## config.mk

```make
export PLATFORM = ihp-sg13g2
export DESIGN_NAME = llm_req_arb
export DESIGN_NICKNAME = d
export VERILOG_FILES = /design/src/rtl/llm_params.sv /design/src/rtl/llm_req_fifo.sv /design/src/rtl/llm_req_arb.sv
export SDC_FILE = /design/constraint.sdc
export NUM_CORES = 1
export LEC_CHECK = 0
export ABC_CLOCK_PERIOD_IN_PS = 1000
export BUFFER_PORTS_ARGS = -buffer_cell sg13g2_buf_1
export CAP_MARGIN = 20
export CORE_MARGIN = 35
export CORE_UTILIZATION = 53
export DETAILED_ROUTE_END_ITERATION = 6
export PLACE_DENSITY = 0.76
export RECOVER_POWER = 25
export SLEW_MARGIN = 20
export SYNTH_ARGS = -nofsm -noshare
export SYNTH_HDL_FRONTEND = slang
export SYNTH_SLANG_ARGS = --single-unit
```

## constraint.sdc

```tcl
create_clock -name clk -period 1 [get_ports clk]
set_input_delay 0.1 -clock clk [delete_from_list [all_inputs] [get_ports clk]]
set_output_delay 0.1 -clock clk [all_outputs]
set_load 0.01 [all_outputs]
```

## src/rtl/llm_params.sv

```systemverilog
// rtl/llm_params.sv - shared widths and request record for the cache request front end
package llm_params;

    localparam int TAG_WIDTH       = 8;
    localparam int SET_INDEX_WIDTH = 4;
    localparam int OFFSET_WIDTH    = 4;
    localparam int CHI_DATA_WIDTH  = 32;
    localparam int ADDR_WIDTH      = TAG_WIDTH + SET_INDEX_WIDTH + OFFSET_WIDTH;

    // One queued request; the output slot uses the same record.
    typedef struct packed {
        logic [ADDR_WIDTH-1:0]     addr;
        logic [CHI_DATA_WIDTH-1:0] data;
        logic [7:0]                size;
    } llm_req_t;

endpackage

```

## src/rtl/llm_req_fifo.sv

```systemverilog
// rtl/llm_req_fifo.sv - circular request FIFO of llm_req_t with push/pop/count/full/empty
module llm_req_fifo
    import llm_params::*;
#(
    parameter int DEPTH = 4
) (
    input  logic                         clk,
    input  logic                         rst_n,
    input  logic                         push_i,
    input  llm_req_t                     push_req_i,
    input  logic                         pop_i,
    output llm_req_t                     head_o,
    output logic [$clog2(DEPTH+1)-1:0]   count_o,
    output logic                         full_o,
    output logic                         empty_o
);

    localparam int PW = $clog2(DEPTH);
    localparam int CW = $clog2(DEPTH+1);

    llm_req_t        mem_q [DEPTH];
    logic [PW-1:0]   wr_ptr_q, wr_ptr_d;
    logic [PW-1:0]   rd_ptr_q, rd_ptr_d;
    logic [CW-1:0]   count_q, count_d;
    logic            push_ok, pop_ok;

    assign full_o  = (count_q == CW'(DEPTH));
    assign empty_o = (count_q == '0);
    assign count_o = count_q;
    assign head_o  = mem_q[rd_ptr_q];

    // Guard against overflow/underflow even if the caller misbehaves.
    assign push_ok = push_i && !full_o;
    assign pop_ok  = pop_i && !empty_o;

    // Pointer and occupancy next state; pointers wrap naturally since DEPTH is a power of two.
    always_comb begin
        wr_ptr_d = wr_ptr_q;
        rd_ptr_d = rd_ptr_q;
        count_d  = count_q;
        if (push_ok) begin
            wr_ptr_d = wr_ptr_q + PW'(1);
        end
        if (pop_ok) begin
            rd_ptr_d = rd_ptr_q + PW'(1);
        end
        case ({push_ok, pop_ok})
            2'b10:   count_d = count_q + CW'(1);
            2'b01:   count_d = count_q - CW'(1);
            default: count_d = count_q;
        endcase
    end

    // Pointer and occupancy registers.
    always_ff @(posedge clk) begin
        if (!rst_n) begin
            wr_ptr_q <= '0;
            rd_ptr_q <= '0;
            count_q  <= '0;
        end else begin
            wr_ptr_q <= wr_ptr_d;
            rd_ptr_q <= rd_ptr_d;
            count_q  <= count_d;
        end
    end

    // Entry storage; contents are don't-care until written, so no reset.
    always_ff @(posedge clk) begin
        if (rst_n && push_ok) begin
            mem_q[wr_ptr_q] <= push_req_i;
        end
    end

endmodule

```

## src/rtl/llm_req_arb.sv

```systemverilog
// rtl/llm_req_arb.sv - request/snoop arbiter feeding the cache core with an optional starvation guard
module llm_req_arb
    import llm_params::*;
#(
    parameter int DEPTH          = 4,
    parameter int MAX_SNP_STREAK = 3
) (
    input  logic                       clk,
    input  logic                       rst_n,
    input  logic                       in_valid,
    output logic                       in_ready,
    input  logic [ADDR_WIDTH-1:0]      in_addr,
    input  logic [CHI_DATA_WIDTH-1:0]  in_data,
    input  logic [7:0]                 in_size,
    input  logic                       snp_in_valid,
    output logic                       snp_in_ready,
    input  logic [ADDR_WIDTH-1:0]      snp_in_addr,
    output logic [TAG_WIDTH-1:0]       tag,
    output logic [SET_INDEX_WIDTH-1:0] set_index,
    output logic [OFFSET_WIDTH-1:0]    offset,
    output logic [CHI_DATA_WIDTH-1:0]  req_data,
    output logic [7:0]                 req_size,
    output logic                       req_valid,
    output logic                       req_snp,
    input  logic                       req_ready
);

    localparam int CW = $clog2(DEPTH+1);

    llm_req_t              fifo_head;
    llm_req_t              push_req;
    logic [CW-1:0]         fifo_count;
    logic                  fifo_full, fifo_empty, fifo_has;
    logic                  push, pop;

    logic                  snp_buf_valid_q, snp_buf_valid_d;
    logic [ADDR_WIDTH-1:0] snp_buf_addr_q, snp_buf_addr_d;

    llm_req_t              slot_q, slot_d;
    logic                  req_valid_q, req_valid_d;
    logic                  req_snp_q, req_snp_d;

    logic                  slot_free, starve, grant_snp, grant_req, snp_take;

    assign push_req = '{addr: in_addr, data: in_data, size: in_size};
    assign in_ready = !fifo_full;
    assign push     = in_valid && in_ready;
    assign fifo_has = !fifo_empty;

    llm_req_fifo #(
        .DEPTH (DEPTH)
    ) u_fifo (
        .clk        (clk),
        .rst_n      (rst_n),
        .push_i     (push),
        .push_req_i (push_req),
        .pop_i      (pop),
        .head_o     (fifo_head),
        .count_o    (fifo_count),
        .full_o     (fifo_full),
        .empty_o    (fifo_empty)
    );

    // Arbitration: a buffered snoop wins unless the guard forces the FIFO head through.
    assign slot_free = !req_valid_q || req_ready;
    assign grant_snp = snp_buf_valid_q && !starve;
    assign grant_req = fifo_has && !grant_snp;
    assign pop       = slot_free && grant_req;
    assign snp_take  = slot_free && grant_snp;

`ifdef LLM_REQ_STARVE_EN
    localparam int SW = $clog2(MAX_SNP_STREAK+1);

    logic [SW-1:0] streak_q, streak_d;

    assign starve = (streak_q == SW'(MAX_SNP_STREAK)) && (fifo_count != '0);

    // Count snoop grants made while a request waits; any request grant or an empty queue resets it.
    always_comb begin
        streak_d = streak_q;
        if (fifo_count == '0) begin
            streak_d = '0;
        end else if (pop) begin
            streak_d = '0;
        end else if (snp_take) begin
            streak_d = streak_q + SW'(1);
        end
    end

    // Streak register.
    always_ff @(posedge clk) begin
        if (!rst_n) begin
            streak_q <= '0;
        end else begin
            streak_q <= streak_d;
        end
    end
`else
    logic unused_cfg;

    assign starve     = 1'b0;
    assign unused_cfg = (MAX_SNP_STREAK > 0) ^ (|fifo_count);
`endif

    // Snoop buffer and output slot next state.
    always_comb begin
        snp_buf_valid_d = snp_buf_valid_q;
        snp_buf_addr_d  = snp_buf_addr_q;
        slot_d          = slot_q;
        req_valid_d     = req_valid_q;
        req_snp_d       = req_snp_q;

        // Accept and grant cannot coincide: the buffer only accepts while empty.
        if (snp_in_valid && !snp_buf_valid_q) begin
            snp_buf_valid_d = 1'b1;
            snp_buf_addr_d  = snp_in_addr;
        end else if (snp_take) begin
            snp_buf_valid_d = 1'b0;
        end

        if (slot_free) begin
            if (grant_snp) begin
                slot_d      = '{addr: snp_buf_addr_q, data: '0, size: '0};
                req_valid_d = 1'b1;
                req_snp_d   = 1'b1;
            end else if (grant_req) begin
                slot_d      = fifo_head;
                req_valid_d = 1'b1;
                req_snp_d   = 1'b0;
            end else begin
                req_valid_d = 1'b0;
                req_snp_d   = 1'b0;
            end
        end
    end

    // Snoop buffer and output slot registers.
    always_ff @(posedge clk) begin
        if (!rst_n) begin
            snp_buf_valid_q <= 1'b0;
            snp_buf_addr_q  <= '0;
            slot_q          <= '0;
            req_valid_q     <= 1'b0;
            req_snp_q       <= 1'b0;
        end else begin
            snp_buf_valid_q <= snp_buf_valid_d;
            snp_buf_addr_q  <= snp_buf_addr_d;
            slot_q          <= slot_d;
            req_valid_q     <= req_valid_d;
            req_snp_q       <= req_snp_d;
        end
    end

    assign snp_in_ready = !snp_buf_valid_q;
    assign req_valid    = req_valid_q;
    assign req_snp      = req_snp_q;
    assign offset       = slot_q.addr[OFFSET_WIDTH-1:0];
    assign set_index    = slot_q.addr[OFFSET_WIDTH +: SET_INDEX_WIDTH];
    assign tag          = slot_q.addr[ADDR_WIDTH-1 -: TAG_WIDTH];
    assign req_data     = slot_q.data;
    assign req_size     = slot_q.size;

endmodule

```

== Word-level counts from Yosys, hierarchy flattened ==
Memory sizes are Yosys's and may differ from the RTL's. A register that Yosys moved wholly into a read port is not among the register bits.
Index checks and enable logic that the tools add are counted.
Storage, ports and cells
  register bits after elaboration: 82
  RAM bits: 224
  bits of input ports: 77
  output and inout bits: 60
  word-level logic and storage cells: 48
  memories: 1
Memories
  u_fifo.mem_q: depth 4, width 56, read ports 1, clocked after Yosys merged registers in 1, wr ports 1, line llm_req_fifo.sv:21  | llm_req_t mem_q [DEPTH];
Operators by class
  $add $sub $neg: 4
  equal/unequal tests: 3
  multiplexer cells: 12
  reduce and logical (&&, ||, !) cells: 18
Operators with widths (number)
  $mux W56: 2
  $logic_and A1 B1 Y1: 8
  $mux W1: 7
  $pmux W3 S2: 1
  $reduce_bool A2 Y1: 3
  $add A2 B1 Y2 const B: 2
  $logic_not A1 Y1: 4
  $mux W2: 2
  $add A3 B1 Y3 const B: 1
  $eq A3 B3 Y1 const B: 1
  $logic_not A3 Y1: 1
  $sub A3 B1 Y3 const B: 1
  $eq A2 B1 Y1 const B: 1
  $eq A2 B2 Y1 const B: 1
  $reduce_and A2 Y1: 1
  $logic_or A1 B1 Y1: 1

== Logic depth before layout (Yosys ltp) ==
Gate-level depths: netlist (run 1).
  word-level depth: 7
  depth in mapped cells: 8
  mapped depth without buffers: 4

== Modules after synthesis ==
From an unflattened synthesis (run 1), not the netlist that was laid out.
Unflattened totals
  cell total of the unflattened synthesis: 971
  area total of the unflattened synthesis: 25599.3 um^2
By module, submodules not included
  llm_req_fifo: instances 1, cells an instance 606, area each 19016.7 um^2, sequential area each 11414.4 um^2
  llm_req_arb: instances 1, cells an instance 365, area each 6582.6 um^2, sequential area each 3674.2 um^2

== Worst setup path before layout (run 1) ==
No wires, ideal clock.
  path kind: register -> register
  start: register u_fifo.count_q[0], in the netlist u_fifo.count_o[0]
  end: memory u_fifo.mem_q[3][15] (netlist bit)
  arrival time: 0.945 ns
  data required time: 0.878 ns
  path slack: -0.066 ns
  cell stages (with the launch flop): 9
  buffers on the path: 4
  period minus slack after synthesis: 1.066 ns
  cell sequence: dfrbpq_1 > buf_16 > nor2_2 > a21oi_2 > and3_2 > buf_8 > buf_16 > buf_16 > mux2_1
Between the ends
  word-level cells in the longest chain between the ends: 7
Ends and longest elaborated chain
  from (decl): line llm_req_fifo.sv:24  | logic [CW-1:0] count_q, count_d;
  from (signal assigned): line llm_req_fifo.sv:63  | count_q <= count_d;
  $eq A3 B3 Y1 (*): line llm_req_fifo.sv:27  | assign full_o = (count_q == CW'(DEPTH));
  $logic_not A1 Y1 (*): line llm_req_fifo.sv:33, llm_req_arb.sv:46
  $logic_and A1 B1 Y1: line llm_req_arb.sv:47  | assign push = in_valid && in_ready;
  $logic_and A1 B1 Y1 (*): line llm_req_fifo.sv:33  | assign push_ok = push_i && !full_o;
  $logic_and A1 B1 Y1 (*): line llm_req_fifo.sv:69  | if (rst_n && push_ok) begin
  $mux W1 (*): line llm_req_fifo.sv:69
  $mux W1 (not written as such) (*): line llm_req_fifo.sv:70  | mem_q[wr_ptr_q] <= push_req_i;
  to (decl): line llm_req_fifo.sv:21
Mark *: on every way between the ends. The rest lies on a longest branch, timed or not.

== Worst setup path in the final report (run 1) ==
  start: register u_fifo.count_q[0], in the netlist u_fifo.count_o[0]
  end: memory u_fifo.mem_q[0][22] (netlist bit)
The elaborated chain is that of the path after synthesis.

==> results of run 1 <==
-- metrics by stage --
stage	util (%)	power, uW	setup WS, ns	hold WS [ns]
6_report	71.5	36400	-0.0683	0.0318
5_1_grt	71.5	37500	-0.136	-0.00274
4_1_cts	69.6	36200	-0.0944	0.000479
3_5_place_dp	62.0	25800	-0.281	0.267
3_3_place_gp	62.0	25700	-0.154	0.265
2_1_floorplan	-	24400	-0.0187	0.206
-- sequential cells by signal (all words and copies together), names as in the netlist, 2 cells and up, named ones only --
register	cells
req_size	8
tag	8
set_index	4
u_fifo.rd_ptr_q	2
u_fifo.wr_ptr_q	2
u_fifo.mem_q	224
offset	4
u_fifo.count_o	3
snp_buf_addr_q	16
req_data	32
-- power by group through the flow --
stage               combinational (uW)  clock (uW)  sequential, uW
global placement                  4240           0           21400
finish                            5050        9970           21400
floorplan                         3290           0           21200
CTS                               4740       10000           21400
detailed placement                4340           0           21500
global route                      5420       10500           21600
-- layout make-up --
cell class	instances	share of cell area (%)
flip-flops and latches	308	44.9
multi-input cells	530	25.8
repair buffers	333	16.5
tie cells	308	6.64
clock buffers	49	6.02
inverters	6	0.140
clock inverters	1	0.0323
-- cell families after synthesis --
kind of cell    after synthesis
mux                         280
flops                       308
other cells                   1
simple gates                130
buf+inv                      84
xor+xnor                      3
compound gates              117
-- metal layers --
layer	track usage, %	wire, um
Metal2	17.4	26700
Metal3	12.2	21500
Metal4	0.0452	417
Metal5	0	4
-- worst max-delay path, stage by stage, from the launching register on --
cell and delay, ns:
dfrbpq_2 0.20, nor2_2 0.08, buf_2 0.10, nand2_2 0.08, and2_2 0.15, buf_16 0.11, buf_16 0.08, mux2_1 0.14
-- synthesized netlist by cell type --
| cell | instances | area share (%) |
|---|---|---|
| buf_16 | 20 | 3.6 |
| xnor2_1 | 3 | 0.17 |
| a21o_1 | 1 | 0.050 |
| and3_2 | 1 | 0.050 |
| nor4_2 | 1 | 0.086 |
| buf_8 | 18 | 1.7 |
| mux4_1 | 56 | 8.4 |
| nor2b_1 | 3 | 0.11 |
| a22oi_1 | 40 | 1.7 |
| nor2_1 | 47 | 1.3 |
| nand2b_1 | 17 | 0.61 |
| dfrbpq_1 | 308 | 59 |
| a221oi_1 | 1 | 0.057 |
| nor3_1 | 5 | 0.18 |
| inv_1 | 6 | 0.13 |
| nor4_1 | 7 | 0.30 |
| or2_1 | 1 | 0.036 |
| tiehi | 1 | 0.029 |
| nand2_1 | 38 | 1.1 |
| buf_4 | 14 | 0.80 |
| buf_1 | 16 | 0.46 |
| nand3_1 | 1 | 0.036 |
| and2_1 | 2 | 0.071 |
| or4_1 | 1 | 0.057 |
| a21oi_1 | 47 | 1.7 |
| nand3b_1 | 2 | 0.10 |
| mux2_1 | 224 | 16 |
| buf_2 | 10 | 0.36 |
| nor2_2 | 2 | 0.086 |
| nand2_2 | 2 | 0.086 |
| o21ai_1 | 17 | 0.61 |
| a21oi_2 | 11 | 0.63 |
-- repair_timing --
| action | in CTS | in global routing |
|---|---|---|
| setup endpoints to repair | 242 | 291 |
| setup buffers | 18 | 13 |
| endpoints found under the hold margin | 17 | 3 |
| pin swaps | 29 | 19 |
| gates resized for setup | 108 | 77 |
| hold buffers | 17 | 2 |
-- worst min path at each step --
| stage | from | end | slack, ns | cells after the start |
|---|---|---|---|---|
| 2_1_floorplan | snp_in_addr[0] | snp_buf_addr_q[0] | 0.21 | 2 |
| 5_1_grt | in_data[19] | u_fifo.mem_q[3][27] | -0.003 | 2 |
| 3_3_place_gp | snp_in_addr[10] | snp_buf_addr_q[10] | 0.27 | 3 |
| 3_5_place_dp | snp_in_addr[8] | snp_buf_addr_q[8] | 0.27 | 3 |
| 6_report | in_data[29] | u_fifo.mem_q[3][37] | 0.03 | 2 |
| 4_1_cts | in_data[29] | u_fifo.mem_q[3][37] | 0.0005 | 2 |
==> qor.yml, run 1 <==
timing:
  max_freq_mhz: 936
  tightest_slew_ns: 0.205
  setup_viol: 215
  fin_crit_sh_pct: 107
  min_period_ns: 1.07
  drv_fanout: 0
  finalHoldViolCount: 0
  rsz0062_at_grt: "true"
  slew_headroom_pct: 91.8
  fin_skew_ns: 0.00696
  layout_setup_ws_ns: -0.0683
  finalSetupTns_ns: -7.41
  slew_violations: 0
worst_setup_path:
  reg2regPathDepth: 7
  endpoint: "u_fifo.mem_q[0][22]"
  cp-start-kind: "register"
  reg2reg_to: "u_fifo.mem_q[0][22]"
  worst_setup_path_end_kind: "register"
  reg2reg_from: "u_fifo.count_o[0]"
  required_ns: 1.18
  crit_path_max_fanout: 8
  crit_type: "register to register"
  cp.arrival_ns: 1.25
  startpoint: "u_fifo.count_o[0]"
  reg2reg_slack_ns: -0.07
floorplanning:
  core-area_um2: 47100
  dieArea_um2: 83400
  io_pins: 137
  start_util_pct: 54.0
  tapCellCount: 0
  die_w_um: 289
  rows: 57
  fp.dieH_um: 289
synthesis:
  synth.yosys.seq_area_share_pct: 59.4
  synthMuxAreaShare_pct: 24.4
  synth_compound_area_share_pct: 4.73
  synth_xor_area_share_pct: 0.172
  synth-seq-cells: 308
  synth-simple-area-share_pct: 4.23
  yosysWarnings: 1
  synth_comb_area_leader: "multiplexers"
  synth_area_um2: 25400
  syn_avg_cell_area_um2: 27.5
  synth_cell_types: 32
  syn_inst: 923
placed_design:
  port_buffers: 136
  hpwl_mm: 35.8
  postPlaceCellArea_um2: 29200
  dp.cells: 1439
  globalplace.congestion: 0.525
clock_tree:
  cts-root-buf: "buf_8"
  cts_buffers: 48
  cts_sinks: 308
  clk_pin_slew_worst_paths_ns: 0.03
  htree_levels: 3
  cts.path.max_buffers: 3
  tritoncts: "built"
  clk_latency_ns: 0.30
finish:
  stdcell_area_um2: 33700
  instances_no_fill: 1535
  multi_input_area_um2: 8680
  final_nets: 1612
  nFillCells: 1827
  seq_area_um2: 15100
  syn2layout_area_growth_pct: 32.6
  insertedDiodeCount: 0
  layout-drive-gt1-share_pct: 15.6
  layout_commonest_cell: "tiehi"
  final_cell_mix: "308 x tiehi, 303 x dfrbpq_1, 224 x mux2_1, 176 x buf_1, 91 x buf_16"
power_and_ir_drop:
  p_per_area_nw_per_um2: 1080
  swShare_pct: 17.4
  p_clk_share_pct: 27.4
  intPower_uw: 30100
  power_switching_uw: 6320
  p_comb_share_pct: 13.9
  peakVddDrop_v: 0.00806
  power_frac_seq_pct: 58.7
  p_leak_uw: 1.17
grt:
  grt_overflow: 0
  grt_pass1_vias: 9625
  grt_pass1_wl_mm: 71.6
  grt_use_total_pct: 7.28
  grt_max_degree: 9
  antenna_found_initial: 0
drt:
  routed-via-count: 8683
  drt-vias-per-instance: 5.66
  drt-pass1-iter-count: 4
  totalWireLength_mm: 48.7
  route.detailed.drc: 0
  ant_nets: 0
  wire_per_inst_um: 31.7
  drt_iter0_markers: 331
hold_path:
  hp-class: "input pin to register"
outcome:
  violations: "negative setup slack"
  status: "finished with violations"
job:
  drv_cap: 0
No activity file was read; power rests on OpenSTA's default activity.
==> run 2: changes to the inputs <==
--- a/config.mk
+++ b/config.mk
@@ -5,6 +5,7 @@
 export SDC_FILE = /design/constraint.sdc
 export NUM_CORES = 1
 export LEC_CHECK = 0
+export ABC_AREA = 1
 export ABC_CLOCK_PERIOD_IN_PS = 1000
 export BUFFER_PORTS_ARGS = -buffer_cell sg13g2_buf_1
 export CAP_MARGIN = 20
==> run 2 against run 1 <==
Against the previous run:
- the run still ends with negative setup slack unresolved
- clock power hardly changed
- cell count increased by 47%
- die area grew 2.4%
- largest power group unchanged
- register-to-register slack lost 0.23 ns
- first-iteration DRC count grew to 2.7 times the previous value
- power up 18%
- core utilization rose by 5.4 points
- count of clock-buffer cells in the layout is the same
- critical endpoint is now u_fifo.mem_q[3][12]
- hold slack got worse by 0.0078 ns
==> qor.yml, run 2 <==
power_and_ir_drop:
  p_leak_uw: 1.09
  finalPower_uw: 43100
  p_per_area_nw_per_um2: 1150
  peakVddDrop_v: 0.0246
synthesis:
  dominantRegCellSynth: "dfrbpq_1"
  synth.largest_area_cell: "dfrbpq_1"
  synth_area_um2: 26200
  syn_avg_cell_area_um2: 16.6
  synth_cell_types: 22
  yosysWarnings: 1
  synth-seq-cells: 308
  synth_top_area_share_pct: 57.6
  ys_top_cells_by_area: "dfrbpq_1 58%, o21ai_1 12%, nand2_1 11%"
  synth.yosys.seq_area_share_pct: 57.6
  ys_top_cells_by_count: "384 x nand2_1, 355 x o21ai_1, 308 x dfrbpq_1"
  synth_most_common_cell: "nand2_1"
  syn_inst: 1579
placed_design:
  dp_slack_ns: -0.290
  port_buffers: 136
  postPlaceCellArea_um2: 30900
  dp.cells: 2154
  hpwl_mm: 42.0
  globalplace.congestion: 0.490
clock_tree:
  clk_pin_slew_worst_paths_ns: 0.03
  cts_buffers: 48
  htree_levels: 3
  cts.path.max_buffers: 3
  clk_latency_ns: 0.31
  tritoncts: "built"
  cts-root-buf: "buf_8"
  cts_sinks: 308
timing:
  fin_crit_sh_pct: 130
  layout_setup_ws_ns: -0.296
  slew_violations: 0
  finalSetupTns_ns: -48.17
  max_freq_mhz: 771
  min_period_ns: 1.30
  rsz0062_at_grt: "true"
  setup_viol: 288
  slew_headroom_pct: 91.7
  tightest_slew_ns: 0.207
  fin_skew_ns: 0.00837
  finalHoldViolCount: 0
  drv_fanout: 0
finish:
  instances_no_fill: 2259
  top_register: "u_fifo.mem_q"
  final_nets: 2336
  nFillCells: 1741
  layout_commonest_cell: "o21ai_1"
  layout-drive-gt1-share_pct: 18.1
  syn2layout_area_growth_pct: 42.9
  largest_reg_flops: 224
  final_cell_mix: "355 x o21ai_1, 308 x tiehi, 304 x dfrbpq_1, 274 x nand2_1, 209 x buf_1"
  stdcell_area_um2: 37400
  insertedDiodeCount: 0
drt:
  drt-vias-per-instance: 5.97
  wl_metal4_mm: 4.41
  ant_nets: 0
  totalWireLength_mm: 65.1
  drt_iter0_markers: 881
  routed-via-count: 13477
  wl_metal3_mm: 24.1
  wire_per_inst_um: 28.8
  route.detailed.drc: 0
  wl_metal2_mm: 36.6
  topRoutingLayerUsed: "Metal5"
  drt-pass1-iter-count: 5
outcome:
  status: "finished with violations"
  violations: "negative setup slack"
worst_setup_path:
  crit_path_max_fanout: 5
  cp-start-kind: "register"
  cp.buffers_inverters: 4
  worst_setup_path_end_kind: "register"
  max_stage_delay_ns: 0.21
  critical-path-top-delay-family: "buffers and inverters"
  reg2regPathDepth: 8
  reg2reg_slack_ns: -0.30
  crit_chain: "nor2_2, a21oi_2, nand4_1, buf_8, buf_16, buf_16, buf_16, o21ai_1"
  cp.arrival_ns: 1.45
  worst_path_max_delay_cell: "dfrbpq_2"
  crit_top_cell: "buf_16"
  reg2reg_to: "u_fifo.mem_q[3][12]"
  crit_type: "register to register"
  required_ns: 1.15
  reg2reg_from: "u_fifo.count_o[0]"
floorplanning:
  core-area_um2: 48600
  dieArea_um2: 85400
  start_util_pct: 53.9
  tapCellCount: 0
  io_pins: 137
  fp.dieH_um: 292
  rows: 58
  die_w_um: 292
hold_path:
  min_to: "u_fifo.mem_q[3][36]"
  hp-class: "input pin to register"
  hold-path-cell-count: 3
  hold_start: "in_data[28]"
grt:
  grt_pass1_wl_mm: 90.1
  grt_overflow: 0
  antenna_found_initial: 0
  grt_max_degree: 9
  grt_pass1_vias: 12798
  grt_use_total_pct: 8.83
job:
  drv_cap: 0
## run 2: changes by cell type after synthesis, sizes merged, moves of 8 or more
cell    previous run  this run
nand2             40       384
o21ai             17       355
mux2             224         0
inv                6        84
nand2b            17        83
nand3              1        59
mux4              56         0
a21oi             58       100
a22oi             40         0
buf               78       118
nor2              49        78
nor4               8         0
## run 2: cells by family (layout without fill, tap and decap cells)
kind of cell	Yosys count	in the layout	share of synthesized area, %
other	1	308	0.0277
buffers and inverters	202	575	8.47
AOI/OAI and AO/OA	455	455	15.8
DFF	308	308	57.6
and+or+nand+nor	613	613	18.1
## run 2: where the power goes
group	switching (uW)	total (uW)	internal [uW]
Combinational	5690	10900	5170
Clock	3640	10100	6460
Sequential	1280	22100	20800
## run 2: worst max path at each step
stage / startpoint / to / depth (start not counted)
3_3_place_gp: req_ready / req_size[4] / 9
4_1_cts: u_fifo.count_o[0] / u_fifo.mem_q[1][31] / 8
5_1_grt: u_fifo.count_o[0] / u_fifo.mem_q[3][12] / 8
3_5_place_dp: u_fifo.count_o[2] / req_data[5] / 9
6_report: u_fifo.count_o[0] / u_fifo.mem_q[3][12] / 8
2_1_floorplan: u_fifo.count_o[0] / u_fifo.mem_q[0][10] / 7
## run 2: routing by layer
layer,up-vias,global-route usage (%)
Metal1,6502,-
Metal2,6290,23.9
Metal3,677,12.3
Metal4,8,0.248
Metal5,-,0
## run 2: layout make-up
| cell class | count | area (um^2) | area share, % |
|---|---|---|---|
| Clock inverter | 1 | 10.9 | 0.0291 |
| Inverter | 84 | 477 | 1.28 |
| Timing Repair Buffer | 441 | 8180 | 21.9 |
| Tie cell | 308 | 2240 | 5.98 |
| Clock buffer | 49 | 2030 | 5.42 |
| Sequential cell | 308 | 15100 | 40.4 |
| Multi-Input combinational cell | 1068 | 9380 | 25.1 |
## run 2: worst register-to-register path: stages, from the launching register on
cell and delay, ns:
dfrbpq_2 0.21, nor2_2 0.05, a21oi_2 0.11, nand4_1 0.21, buf_8 0.17, buf_16 0.09
buf_16 0.08, buf_16 0.07, o21ai_1 0.15
## run 2: through the flow
step	utilization [%]	hold WS [ns]
after floorplan	-	0.238
after global placement	63.5	0.274
after detailed placement	63.5	0.279
after CTS	73.2	0.000546
after global routing	76.9	0.00915
final	76.9	0.0240
## run 2: timing repair
| action | CTS | global route |
|---|---|---|
| gates resized for setup | 225 | 213 |
| endpoints found under the setup margin | 274 | 302 |
| setup buffers | 39 | 21 |
| endpoints found under the hold margin | 12 | 0 |
| hold buffers | 12 | 0 |
| pin swaps | 31 | 36 |
| gates cloned | 0 | 0 |
==> run 3: changes to the inputs <==
==> constraint.sdc (replaced) <==
create_clock -name clk -period 1 [get_ports clk]
set_input_delay 0.1 -clock clk [delete_from_list [all_inputs] [get_ports clk]]
set_output_delay 0.1 -clock clk [all_outputs]
set_load 0.1 [all_outputs]
==> run 3 against run 2 <==
Against the previous run:
- the run still ends with negative setup slack unresolved
- cell count fell by 1.0%
- sequential share of layout area rose by 0.91 points
- core utilization shrank 1.7 points
- fmax grew 3.0%
- via count decreased by 4.8%
==> qor.yml, run 3 (same netlist as run 2, synthesis figures left out) <==
worst_setup_path:
  crit_type: "register to register"
  reg2reg_to: "u_fifo.mem_q[0][22]"
  crit_path_max_fanout: 7
  worst_setup_path_end_kind: "register"
  reg2reg_from: "u_fifo.count_o[1]"
  reg2reg_slack_ns: -0.26
  cp.arrival_ns: 1.43
  required_ns: 1.17
  cp-start-kind: "register"
  reg2regPathDepth: 10
  startpoint: "u_fifo.count_o[1]"
drt:
  drt-vias-per-instance: 5.74
  drt-pass1-iter-count: 5
  routed-via-count: 12826
  topRoutingLayerUsed: "Metal5"
  route.detailed.drc: 0
  wl_metal2_mm: 34.8
  drt_iter0_markers: 732
  wl_metal4_mm: 2.50
  ant_nets: 0
  totalWireLength_mm: 61.5
  wire_per_inst_um: 27.5
  wl_metal3_mm: 24.1
finish:
  largest_reg_flops: 224
  instances_no_fill: 2236
  final_cell_mix: "355 x o21ai_1, 319 x nand2_1, 308 x tiehi, 304 x dfrbpq_1, 143 x buf_1"
  top_register: "u_fifo.mem_q"
  layout-drive-gt1-share_pct: 17.4
  multi_input_area_um2: 9120
  insertedDiodeCount: 0
  nFillCells: 1857
  stdcell_area_um2: 36600
  final_util_pct: 75.3
  seq_area_um2: 15100
  layout_commonest_cell: "o21ai_1"
  final_nets: 2313
  syn2layout_area_growth_pct: 39.7
clock_tree:
  htree_levels: 3
  cts_sinks: 308
  cts.path.max_buffers: 3
  clk_pin_slew_worst_paths_ns: 0.03
  tritoncts: "built"
  cts_buffers: 48
  cts-root-buf: "buf_8"
  clk_latency_ns: 0.31
floorplanning:
  dieArea_um2: 85400
  die_w_um: 292
  io_pins: 137
  start_util_pct: 53.9
  tapCellCount: 0
  core-area_um2: 48600
  rows: 58
  fp.dieH_um: 292
timing:
  fin_skew_ns: 0.0131
  slew_violations: 0
  rsz0062_at_grt: "true"
  finalHoldViolCount: 0
  max_freq_mhz: 795
  drv_fanout: 0
  min_period_ns: 1.26
  setup_viol: 296
  layout_setup_ws_ns: -0.259
  fin_crit_sh_pct: 126
  slew_headroom_pct: 89.9
  tightest_slew_ns: 0.252
power_and_ir_drop:
  p_leak_uw: 1.11
  p_per_area_nw_per_um2: 1210
  peakVddDrop_v: 0.0320
grt:
  grt_pass1_vias: 12523
  grt_use_total_pct: 8.52
  antenna_found_initial: 0
  grt_pass1_wl_mm: 87.5
  grt_overflow: 0
  grt_max_degree: 9
placed_design:
  globalplace.congestion: 0.492
  dp.cells: 2140
  postPlaceCellArea_um2: 31000
  port_buffers: 136
  hpwl_mm: 42.1
outcome:
  violations: "negative setup slack"
  status: "finished with violations"
job:
  drv_cap: 0
hold_path:
  min_to: "u_fifo.mem_q[2][39]"
  hold-path-cell-count: 3
  hp-class: "input pin to register"
  hold_start: "in_data[31]"
[run 3: cell type report]
type	instances	area share [%]
Sequential cell	308	41.3
Multi-Input combinational cell	1068	24.9
Timing Repair Buffer	418	20.8
Tie cell	308	6.11
Clock buffer	49	5.54
Inverter	84	1.28
Clock inverter	1	0.0298
[run 3: per-layer routing]
layer,vias up,track usage [%]
Metal5,-,0
Metal4,2,0.0545
Metal3,406,12.4
Metal2,5957,22.6
Metal1,6461,-
[run 3: stage by stage]
stage          total power (uW)  TNS (ns)  setup WS, ns  hold WS, ns
2_1_floorplan             29100   -0.0167       -0.0113        0.238
3_3_place_gp              32700     -4.80       -0.0857        0.274
3_5_place_dp              33000    -13.21        -0.278        0.277
4_1_cts                   43400    -17.75        -0.126     0.000435
5_1_grt                   45700    -58.78        -0.330     0.000469
6_report                  44300    -34.42        -0.259       0.0272
[run 3: how the worst max path moves through the flow]
stage,to,slack [ns],depth (start not counted)
final,u_fifo.mem_q[0][22],-0.26,10
after CTS,u_fifo.mem_q[2][24],-0.13,8
after global placement,tag[2],-0.09,7
after global routing,u_fifo.mem_q[0][22],-0.33,10
after floorplan,u_fifo.count_o[0],-0.01,7
after detailed placement,u_fifo.mem_q[1][47],-0.28,8
[run 3: report_power, final]
group,switching (uW),internal [uW]
registers,1220,20800
clock network,3610,6460
logic,7620,4510
[run 3: critical path, cell delays in order (launching register included)]
cell and delay [ns]:
dfrbpq_2 0.19, nor2_2 0.05, a21oi_2 0.11, buf_1 0.12, nand4_1 0.14, buf_2 0.14
buf_16 0.10, buf_16 0.09, buf_16 0.07, nand2_1 0.05, o21ai_1 0.07
[run 3: timing repair]
item,in CTS,in global routing
hold endpoints to repair,13,0
hold buffers,13,0
pin swaps,14,22
gates resized for setup,184,119
setup buffers,26,16
setup endpoints to repair,257,292
